**config.mk**
```make
export PLATFORM = ihp-sg13g2
export DESIGN_NAME = sseg_scan_mux
export DESIGN_NICKNAME = d
export VERILOG_FILES = /design/src/rtl/sseg_scan_mux.sv
export SDC_FILE = /design/constraint.sdc
export NUM_CORES = 1
export LEC_CHECK = 0
export BUFFER_PORTS_ARGS = -buffer_cell sg13g2_buf_4
export CAP_MARGIN = 15
export CORE_UTILIZATION = 30
export CTS_BUF_LIST = sg13g2_buf_2
export DETAILED_ROUTE_END_ITERATION = 16
export HOLD_SLACK_MARGIN = 0.1
export PLACE_DENSITY = 0.61
export SLEW_MARGIN = 20
export SYNTH_ARGS = -nofsm -noshare
export SYNTH_HDL_FRONTEND = slang
export SYNTH_SLANG_ARGS = --single-unit
```
**constraint.sdc**
```tcl
create_clock -name clk -period 1.3 [get_ports clk]
set_input_delay 0.325 -clock clk [delete_from_list [all_inputs] [get_ports clk]]
set_output_delay 0.325 -clock clk [all_outputs]
set_load 0.01 [all_outputs]
```
**src/rtl/sseg_scan_mux.sv**
```systemverilog
// Time-multiplexed driver for three common-anode 7-segment digits.
// Each digit gets one slot: a blanking interval, then its glyph held steady from a per-slot snapshot.
module sseg_scan_mux #(
  parameter int REFRESH_DIV  = 4000,
  parameter int BLANK_CYCLES = 40
) (
  input  logic       clk,
  input  logic       reset,
  input  logic [7:0] digit0,
  input  logic [7:0] digit1,
  input  logic [7:0] digit2,
  input  logic [2:0] digit_en,
  output logic [2:0] sseg_en,
  output logic [7:0] sseg,
  output logic       frame_tick
);

  localparam int CW = (REFRESH_DIV > 1) ? $clog2(REFRESH_DIV) : 1;
  localparam logic [CW-1:0] BLANK_C = CW'(BLANK_CYCLES);
  localparam logic [CW-1:0] LAST_C  = CW'(REFRESH_DIV - 1);

  if (BLANK_CYCLES < 1 || REFRESH_DIV < BLANK_CYCLES + 2) begin : g_param_check
    $error("sseg_scan_mux: need BLANK_CYCLES >= 1 and REFRESH_DIV >= BLANK_CYCLES+2");
  end

  typedef enum logic {PH_BLANK, PH_SHOW} phase_t;

  logic [CW-1:0] cnt;
  logic [1:0]    idx;
  logic [7:0]    snap_glyph;
  logic          snap_en;

  phase_t        phase;
  logic          slot_end;
  logic          frame_end;
  logic [7:0]    cur_glyph;
  logic          cur_en;
  logic [2:0]    next_sseg_en;
  logic [7:0]    next_sseg;

  // Phase and output selection are decoded from the pre-edge state only.
  always_comb begin
    phase        = (cnt < BLANK_C) ? PH_BLANK : PH_SHOW;
    slot_end     = (cnt == LAST_C);
    frame_end    = slot_end && (idx == 2'd2);
    cur_glyph    = 8'hFF;
    cur_en       = 1'b0;
    next_sseg_en = 3'b111;
    next_sseg    = 8'hFF;
    case (idx)
      2'd0:    begin cur_glyph = digit0; cur_en = digit_en[0]; end
      2'd1:    begin cur_glyph = digit1; cur_en = digit_en[1]; end
      2'd2:    begin cur_glyph = digit2; cur_en = digit_en[2]; end
      default: begin cur_glyph = 8'hFF;  cur_en = 1'b0;        end
    endcase
    if (phase == PH_SHOW && snap_en) begin
      next_sseg_en = ~(3'b001 << idx);
      next_sseg    = snap_glyph;
    end
  end

  always_ff @(posedge clk) begin
    if (reset) begin
      cnt        <= '0;
      idx        <= 2'd0;
      snap_glyph <= 8'hFF;
      snap_en    <= 1'b0;
      sseg_en    <= 3'b111;
      sseg       <= 8'hFF;
      frame_tick <= 1'b0;
    end else begin
      if (slot_end) begin
        cnt <= '0;
        idx <= (idx == 2'd2) ? 2'd0 : idx + 2'd1;
      end else begin
        cnt <= cnt + 1'b1;
      end
      // Snapshot keeps tracking the input through the blank phase, then freezes for SHOW.
      if (phase == PH_BLANK) begin
        snap_glyph <= cur_glyph;
        snap_en    <= cur_en;
      end
      sseg_en    <= next_sseg_en;
      sseg       <= next_sseg;
      frame_tick <= frame_end;
    end
  end

endmodule
```
**ihp-sg13g2_excerpts/config.mk**
```make
# From ihp-sg13g2/config.mk (excerpt)
# A value set with ?= is a default, which the design's own settings replace.
export DONT_USE_CELLS += \
sg13g2_lgcp_1 \
sg13g2_sighold \
sg13g2_slgcp_1 \
sg13g2_dfrbp_2
export MIN_ROUTING_LAYER    ?= Metal2
export MAX_ROUTING_LAYER    ?= Metal5
```
**ihp-sg13g2_excerpts/tech.lef**
```lef
# From ihp-sg13g2/lef/sg13g2_tech.lef (excerpt)
LAYER Metal2
  TYPE ROUTING ;
  DIRECTION VERTICAL ;
  PITCH 0.48 ;
  WIDTH 0.20 ;
END Metal2
LAYER Metal3
  TYPE ROUTING ;
  DIRECTION HORIZONTAL ;
  PITCH 0.42 ;
  WIDTH 0.20 ;
END Metal3
LAYER Metal4
  TYPE ROUTING ;
  DIRECTION VERTICAL ;
  PITCH 0.48 ;
  WIDTH 0.20 ;
END Metal4
LAYER Metal5
  TYPE ROUTING ;
  DIRECTION HORIZONTAL ;
  PITCH 0.42 ;
  WIDTH 0.20 ;
END Metal5
# From ihp-sg13g2/lef/sg13g2_stdcell.lef (excerpt)
SITE CoreSite
  CLASS CORE ;
  SIZE 0.48 BY 3.78 ;
END CoreSite
```
**ihp-sg13g2_excerpts/setRC.tcl**
```tcl
# From ihp-sg13g2/setRC.tcl (excerpt)
# Resistance in kohm and capacitance in pF, per um of wire. Final timing uses extracted values instead.
set_layer_rc -layer Metal2 -resistance 2.53519E-03 -capacitance 1.69121E-04
set_layer_rc -layer Metal3 -resistance 1.54329E-03 -capacitance 1.82832E-04
set_layer_rc -layer Metal4 -resistance 6.31424E-04 -capacitance 1.66454E-04
set_layer_rc -layer Metal5 -resistance 6.84051E-04 -capacitance 8.57431E-05
set_wire_rc -signal -resistance 2.07259E-03 -capacitance 1.73072E-04
set_wire_rc -clock -resistance 2.48603E-03 -capacitance 1.44812E-04
```
**ihp-sg13g2_excerpts/cells.lib**
```liberty
/* Excerpt of the cell library that the flow read, with its values unchanged. It holds, for a
   selection of cell families, the type with the most total area after synthesis. It also covers
   part of the worst setup path after synthesis. Delay tables are given for some arcs of that path.
   Everything else is left out. */
/* ihp-sg13g2/lib/sg13g2_stdcell_typ_1p20V_25C.lib */
library (sg13g2_stdcell_typ_1p20V_25C) {
  delay_model : table_lookup;
  capacitive_load_unit (1,pf);
  leakage_power_unit : "1pW";
  time_unit : "1ns";
  voltage_unit : "1V";
  input_threshold_pct_fall : 50;
  input_threshold_pct_rise : 50;
  nom_temperature : 25;
  nom_voltage : 1.2;
  output_threshold_pct_fall : 50;
  output_threshold_pct_rise : 50;
  slew_lower_threshold_pct_fall : 20;
  slew_lower_threshold_pct_rise : 20;
  slew_upper_threshold_pct_fall : 80;
  slew_upper_threshold_pct_rise : 80;
  operating_conditions (sg13g2_stdcell_typ_1p20V_25C) {
    process : 1;
    temperature : 25;
    voltage : 1.2;
  }
  lu_table_template (TIMING_DELAY_7x7ds1) {
    variable_1 : input_net_transition;
    variable_2 : total_output_net_capacitance;
  }
  cell (sg13g2_buf_1) {
    area : 7.2576;
    pin (X) {
      direction : "output";
      function : "A";
      timing () {
        related_pin : "A";
        timing_sense : positive_unate;
        timing_type : combinational;
        cell_fall (TIMING_DELAY_7x7ds1) {
          index_1 ("0.0186, 0.0966, 0.174, 0.3294, 0.6408, 1.263, 2.5074");
          index_2 ("0.001, 0.0234, 0.039, 0.0648, 0.108, 0.18, 0.3");
          values ( \
            "0.0526983, 0.107891, 0.142774, 0.200168, 0.296146, 0.455843, 0.722237", \
            "0.0854813, 0.142136, 0.177085, 0.234525, 0.330515, 0.491617, 0.756459", \
            "0.105421, 0.163464, 0.198522, 0.256115, 0.352066, 0.511884, 0.778005", \
            "0.132725, 0.194589, 0.229552, 0.287209, 0.383192, 0.54323, 0.809102", \
            "0.16867, 0.237272, 0.27227, 0.32979, 0.425438, 0.585066, 0.851331", \
            "0.212305, 0.292907, 0.329177, 0.387075, 0.482603, 0.641712, 0.908017", \
            "0.262584, 0.362418, 0.402889, 0.463657, 0.559591, 0.719389, 0.985341" \
          );
        }
      }
    }
    pin (A) {
      direction : "input";
      capacitance : 0.00226339;
    }
  }
  cell (sg13g2_dfrbpq_1) {
    area : 48.9888;
    cell_leakage_power : 510.516;
    pin (Q) {
      direction : "output";
      function : "IQ";
    }
    pin (CLK) {
      direction : "input";
      capacitance : 0.00276968;
    }
    pin (D) {
      direction : "input";
      capacitance : 0.00141962;
    }
    pin (RESET_B) {
      direction : "input";
      capacitance : 0.00508666;
    }
    ff (IQ,IQN) {
      clear : "RESET_B'";
      clocked_on : "CLK";
      next_state : "D";
    }
  }
  cell (sg13g2_mux2_1) {
    area : 18.144;
    cell_leakage_power : 246.339;
    pin (X) {
      direction : "output";
      function : "(!S*A0)+(S*A1)";
    }
    pin (A0) {
      direction : "input";
      capacitance : 0.00278055;
    }
    pin (A1) {
      direction : "input";
      capacitance : 0.00288461;
    }
    pin (S) {
      direction : "input";
      capacitance : 0.00505031;
    }
  }
  cell (sg13g2_nand3_1) {
    area : 9.072;
    cell_leakage_power : 87.1848;
    pin (Y) {
      direction : "output";
      function : "!(A*B*C)";
      timing () {
        related_pin : "C";
        timing_sense : negative_unate;
        timing_type : combinational;
        cell_fall (TIMING_DELAY_7x7ds1) {
          index_1 ("0.0186, 0.0966, 0.174, 0.3294, 0.6408, 1.263, 2.5074");
          index_2 ("0.001, 0.0234, 0.039, 0.0648, 0.108, 0.18, 0.3");
          values ( \
            "0.0571511, 0.192513, 0.285443, 0.439264, 0.696317, 1.12471, 1.839", \
            "0.0828929, 0.223763, 0.317191, 0.471129, 0.728545, 1.15743, 1.87152", \
            "0.099889, 0.250183, 0.344842, 0.499122, 0.756678, 1.18554, 1.8998", \
            "0.123249, 0.295429, 0.395541, 0.55316, 0.811579, 1.24064, 1.95658", \
            "0.153729, 0.37037, 0.482429, 0.65214, 0.919915, 1.35218, 2.06685", \
            "0.191117, 0.4857, 0.621321, 0.817591, 1.11162, 1.56554, 2.29138", \
            "0.248953, 0.650458, 0.832689, 1.07665, 1.42319, 1.93123, 2.70611" \
          );
        }
      }
    }
    pin (A) {
      direction : "input";
      capacitance : 0.00287977;
    }
    pin (B) {
      direction : "input";
      capacitance : 0.00300949;
    }
    pin (C) {
      direction : "input";
      capacitance : 0.00297917;
    }
  }
  cell (sg13g2_nor2_1) {
    area : 7.2576;
    cell_leakage_power : 82.9235;
    pin (Y) {
      direction : "output";
      function : "!(A+B)";
    }
    pin (A) {
      direction : "input";
      capacitance : 0.00304068;
    }
    pin (B) {
      direction : "input";
      capacitance : 0.00291906;
    }
  }
  cell (sg13g2_nor2b_1) {
    area : 9.072;
    pin (Y) {
      direction : "output";
      function : "!(A+!B_N)";
      timing () {
        related_pin : "A";
        timing_sense : negative_unate;
        timing_type : combinational;
        cell_rise (TIMING_DELAY_7x7ds1) {
          index_1 ("0.0186, 0.0966, 0.174, 0.3294, 0.6408, 1.263, 2.5074");
          index_2 ("0.001, 0.0234, 0.039, 0.0648, 0.108, 0.18, 0.3");
          values ( \
            "0.035322, 0.168088, 0.258256, 0.406608, 0.655046, 1.06863, 1.75833", \
            "0.0582541, 0.20336, 0.293643, 0.442558, 0.691437, 1.1055, 1.79641", \
            "0.0706163, 0.236802, 0.328509, 0.477004, 0.725775, 1.13966, 1.83025", \
            "0.0874777, 0.29499, 0.396034, 0.549591, 0.798989, 1.21307, 1.90281", \
            "0.110197, 0.382883, 0.507566, 0.682776, 0.945476, 1.363, 2.05223", \
            "0.139934, 0.503086, 0.664438, 0.88547, 1.19399, 1.64713, 2.34657", \
            "0.178388, 0.659803, 0.878622, 1.17002, 1.56731, 2.11396, 2.89765" \
          );
        }
      }
    }
    pin (A) {
      direction : "input";
      capacitance : 0.00292348;
    }
    pin (B_N) {
      direction : "input";
      capacitance : 0.00226593;
    }
  }
}
```
Word level (Yosys, flattened, before mapping)
Cells that the tools add are included.
{"block": "op_classes", "n_eq_ne": 3, "shifts": 1, "n_bitwise": 2, "muxes": 4, "n_addsub": 2, "reduce_logical": 5, "magnitude_cmp": 1}
{"op": "8-bit one-hot mux with 3 select lines", "n": 1}
{"op": "12-bit by 1-bit adder with 12-bit output, second input constant", "n": 1}
{"op": "12-bit == test, second input constant", "n": 1}
{"op": "12-bit by 6-bit < comparator with 1-bit output, second input constant", "n": 1}
{"op": "2-bit OR reduction", "n": 2}
{"op": "3-bit NOT", "n": 1}
{"op": "1-bit one-hot mux with 3 select lines", "n": 1}
{"op": "1-bit by 2-bit << shifter with 3-bit output, first input constant", "n": 1}
{"op": "2-bit by 1-bit adder with 2-bit output, second input constant", "n": 1}
{"op": "2-bit by 1-bit == test with 1-bit output, second input constant", "n": 1}
{"op": "2-bit == test, second input constant", "n": 1}
{"op": "1-bit logical AND", "n": 2}
{"op": "2-bit zero test", "n": 1}
{"op": "2-bit two-way mux", "n": 1}
{"op": "1-bit two-way mux", "n": 1}
{"op": "1-bit NOT", "n": 1}
{"block": "word_totals", "regBits": 35, "output_inout_bits": 12, "elab_cells": 25}

Longest topological paths before layout
{"block": "depth", "ltp_word": 5, "mapped_depth": 5}

Worst setup path after synthesis
No wires, ideal clock.
{"block": "synth_timing", "path_kind": "input to register", "startpoint": "in reset", "endpoint": "reg sseg[0]", "arrival_time_ns": 0.818, "setup_time_ns": 0.127, "required_time_ns": 1.173, "slack_ns": 0.355, "path_stages": 4, "path_cell_list": "buf_1 -> nor2b_1 -> buf_1 -> nand3_1"}
{"block": "synth_via", "elab_chain_len": 1}
{"element": "start: declaration", "line": "8", "rtl": "input logic reset,"}
{"element": "2-bit OR reduction (no source line)"}
{"element": "end signal: assignment", "line": "84", "rtl": "sseg <= next_sseg;"}
{"element": "end: declaration", "line": "14", "rtl": "output logic [7:0] sseg,"}
Every way passes these cells.
A chain may end at the register's enable or synchronous reset.

Final worst setup path
{"block": "layout_timing", "startpoint": "reg cnt[6]", "endpoint": "reg sseg[2]"}
{"block": "layout_via", "elab_chain_len": 5}
{"element": "start: declaration", "line": "28", "rtl": "logic [CW-1:0] cnt;"}
{"element": "start signal: assignment", "line": "76", "rtl": "cnt <= cnt + 1'b1;"}
{"element": "12-bit by 6-bit < comparator with 1-bit output", "line": "43", "rtl": "phase = (cnt < BLANK_C) ? PH_BLANK : PH_SHOW;"}
{"element": "1-bit two-way mux", "line": "43"}
{"element": "1-bit logical AND", "line": "56", "rtl": "if (phase == PH_SHOW && snap_en) begin"}
{"element": "1-bit NOT (no source line)"}
{"element": "2-bit OR reduction (no source line)"}
Every way passes these cells.

The excerpt's cells in the synthesized netlist
{"lib_cell": "dfrbpq_1", "n": 35, "total_area_um2": 1714.6}
{"lib_cell": "mux2_1", "n": 9, "total_area_um2": 163.3}
{"lib_cell": "nand3_1", "n": 15, "total_area_um2": 136.1}
{"lib_cell": "nor2_1", "n": 16, "total_area_um2": 116.1}
{"lib_cell": "buf_1", "n": 5, "total_area_um2": 36.3}
{"lib_cell": "nor2b_1", "n": 2, "total_area_um2": 18.1}
{"lib_cell": "other types (19)", "n": 78, "total_area_um2": 821.6}
{"lib_cell": "total", "n": 160, "total_area_um2": 3006.1}

Worst setup path after synthesis, arc by arc
No wires, ideal clock.
{"block": "synth_launch", "path_kind": "input to register", "input_arrival_ns": 0.3250}
{"lib_cell": "buf_1", "pins": "A -> X", "edge_in_out": "fall -> fall", "input_transition_ns": 0.0000, "load_pF": 0.0316, "arc_delay_ns": 0.1181, "out_arrival_ns": 0.4431}
{"lib_cell": "nor2b_1", "pins": "A -> Y", "edge_in_out": "fall -> rise", "input_transition_ns": 0.1042, "load_pF": 0.0085, "arc_delay_ns": 0.1088, "out_arrival_ns": 0.5519}
{"lib_cell": "buf_1", "pins": "A -> X", "edge_in_out": "rise -> rise", "input_transition_ns": 0.1010, "load_pF": 0.0310, "arc_delay_ns": 0.1718, "out_arrival_ns": 0.7237}
{"lib_cell": "nand3_1", "pins": "C -> Y", "edge_in_out": "rise -> fall", "input_transition_ns": 0.1348, "load_pF": 0.0014, "arc_delay_ns": 0.0941, "out_arrival_ns": 0.8178}
{"block": "synth_capture", "arrival_time_ns": 0.8178, "required_time_ns": 1.1728, "slack_ns": 0.3550}

==> results by group <==
Run status
  – Status: finished, final reports clean

Clock network
  – Worst-Skew Late Latency: 0.25 ns
  – CTS tree: done
  – Hold Buf Count CTS: 0
  – Clock Sinks: 35
  – Post-CTS Setup Inserts: 0
  – Clock-pin slew on the worst setup and hold paths: 0.06 ns
  – Total CTS buffers: 9
  – Root Buffer: buf_2
  – Max Root-Sink Buffers: 2
  – Post-CTS Resized: 0
  – Max H-tree Level: 3

Logic synthesis
  – Syn Inst Count: 160
  – Register area share after synthesis: 0.570
  – Syn avg cell area: 18.8 µm²
  – Yosys cell types: 25
  – Mapped cell area: 0.00301 mm²
  – Yosys warnings: 1
  – Flops & latches, synth: 35

Timing
  – Skew final: 0.0101 ns
  – Setup tns final: 0 ns
  – Max-fanout violation count: 0
  – Worst-Margin Slew: 0.312 ns
  – Max Clk Rate: 919 MHz
  – RSZ-0062 raised after global routing: no
  – Min Tclk post-route: 1.09 ns
  – Slew HR: 0.876
  – Fin worst setup slack: 0.212 ns
  – Endpoints failing setup: 0
  – Final slew viol count: 0
  – Final Cycle Share: 0.837
  – Final hold viol count: 0

Floorplan
  – Die Y: 135 µm
  – Die area: 0.0183 mm²
  – Initial Utilization: 0.306
  – # Taps: 0
  – Core ar.: 0.00981 mm²
  – Row count: 26
  – Io pins: 41
  – Chip Width: 135 µm

Placement
  – IO Port Bufs: 40
  – GPL Wtd Cong: 0.436
  – Dpl hpwl: 4330 µm
  – Pre-CTS setup slack: 0.232 ns
  – Placed insts: 237

Drt
  – Post-route ant nets: 0
  – Number of DRC markers in iteration 0: 90
  – Wire per inst: 21.6 µm
  – Final wirelength: 5430 µm
  – Via count: 1,280
  – Via density per instance: 5.10
  – DR pass1 iterations: 4
  – # DRC: 0

Critical path
  – Reg2Reg Depth: 5
  – Worst-path fanout max: 8
  – R2R Path Start: cnt[6]
  – Worst setup EP type: register
  – Worst path required time: 1.42 ns
  – Arrival @ worst endpoint: 1.21 ns
  – Worst Path Class, Setup: register to register
  – Crit path launch type: register
  – R2r setup slk: 0.21 ns
  – Worst R2R End: sseg[2]

Final layout
  – Share of layout cells above drive strength 1: 0.231
  – Final Non-Filler Cells: 251
  – Final Util: 0.403
  – Fill cells: 612
  – Ant diodes: 0
  – NumNets Final: 277
  – Syn-to-layout area delta: 31.4%

GRT
  – First-pass GRT wire length: 8840 µm
  – Total congestion overflow: 0
  – Largest net degree at the start of global routing: 9
  – Initial antenna violation count: 0
  – Vias in the first global route: 1,416
  – Total GRT Usage: 0.0446

Job
  – Max Cap Violations: 0

Min path
  – Worst Hold Class: register to register
  – WHS Path Cells: 2
  – Worst hold path endpoint: sseg[6]
  – Hold_sp: snap_glyph[6]

Power
  – PwrDens: 483 mW/mm²
  – Pwr Total: 1.91 mW
  – Max VDD drop: 0.00552 V
  – Pleak: 384 nW
[synth_stat cells]
master / n / share of area
xor2_1: 3 / 0.014
nand2_1: 3 / 0.0072
o21ai_1: 12 / 0.036
nor2_2: 1 / 0.0036
buf_1: 5 / 0.012
nor2_1: 16 / 0.039
nand4_1: 4 / 0.014
mux2_1: 9 / 0.054
and3_1: 2 / 0.0084
buf_8: 1 / 0.0078
buf_2: 1 / 0.0030
a21o_2: 1 / 0.0048
nand3_1: 15 / 0.045
and4_1: 1 / 0.0048
nor4_2: 4 / 0.029
nor2b_1: 2 / 0.0060
a22oi_1: 9 / 0.032
nand2b_1: 9 / 0.027
dfrbpq_1: 35 / 0.57
xnor2_1: 8 / 0.039
inv_1: 13 / 0.024
or2_1: 1 / 0.0030
tiehi: 1 / 0.0024
nor3_1: 3 / 0.0091
and2_1: 1 / 0.0030
[logic make-up (layout without fill, tap and decap cells)]
| kind of cell | Yosys count | in the layout | share of synthesized area |
|---|---|---|---|
| AND/OR/NAND/NOR | 62 | 62 | 0.200 |
| flip-flops | 35 | 35 | 0.570 |
| AO/OA/AOI/OAI | 22 | 22 | 0.0735 |
| buffers and inverters | 20 | 77 | 0.0465 |
| XOR/XNOR | 11 | 11 | 0.0531 |
| multiplexers | 9 | 9 | 0.0543 |
| other | 1 | 35 | 0.00241 |
[metrics by stage]
| stage | hold WS, ns | cell area, µm² |
|---|---|---|
| finish | 0.306 | 3950 |
| detailed placement | 0.286 | 3840 |
| CTS | 0.306 | 3950 |
| global route | 0.299 | 3950 |
| floorplan | 0.277 | 3250 |
| global placement | 0.281 | 3840 |
[cell type report]
cell class | count | area [µm²] | area share
Inverter | 13 | 70.8 | 0.0179
Multi-Input combinational cell | 104 | 1140 | 0.290
Sequential cell | 35 | 1710 | 0.434
Tie cell | 35 | 254 | 0.0643
Clock buffer | 9 | 81.6 | 0.0207
Clock inverter | 5 | 27.2 | 0.00689
Timing Repair Buffer | 50 | 659 | 0.167
[worst max path at each step]
| stage | depth (start not counted) | start | end | slack [ns] |
|---|---|---|---|---|
| after floorplan | 4 | reset | sseg[0] | 0.35 |
| after global placement | 5 | cnt[6] | sseg[2] | 0.23 |
| after detailed placement | 5 | cnt[6] | sseg[2] | 0.23 |
| after CTS | 5 | cnt[6] | sseg[2] | 0.21 |
| after global routing | 5 | cnt[6] | sseg[2] | 0.10 |
| final | 5 | cnt[6] | sseg[2] | 0.21 |
[routing by layer]
metal,wire (µm),part of all wire,track usage
Metal2,2990,0.55,0.116
Metal3,2380,0.44,0.0673
Metal4,60,0.011,0.000517
Metal5,0,0,0
[critical path, stage by stage, from the launching register on]
cell and delay, ns:
dfrbpq_1 0.25, nor4_2 0.19, nand3_1 0.15, buf_1 0.14, buf_1 0.16, nand3_1 0.07
[flip-flops by register name, indices dropped and copies added (netlist names)]
signal	flops
frame_tick	1
idx	2
sseg	8
sseg_en	3
snap_glyph	8
snap_en	1
cnt	12
[cell usage in the layout (no fill, tap or decap)]
cell type and instances:
a21o_2 1, a22oi_1 9, and2_1 1, and3_1 2
and4_1 1, buf_1 7, buf_2 12, buf_4 40
dfrbpq_1 35, inv_1 18, mux2_1 9, nand2_1 3
nand2b_1 9, nand3_1 15, nand4_1 4, nor2_1 16
nor2_2 1, nor2b_1 2, nor3_1 3, nor4_2 4
o21ai_1 12, or2_1 1, tiehi 35, xnor2_1 8
xor2_1 3
[power breakdown]
group,internal (mW),switching (mW)
logic,0.0634,0.0425
clock network,0.147,0.244
registers,1.40,0.00812
Note: power is estimated with default switching activity, not from simulation.
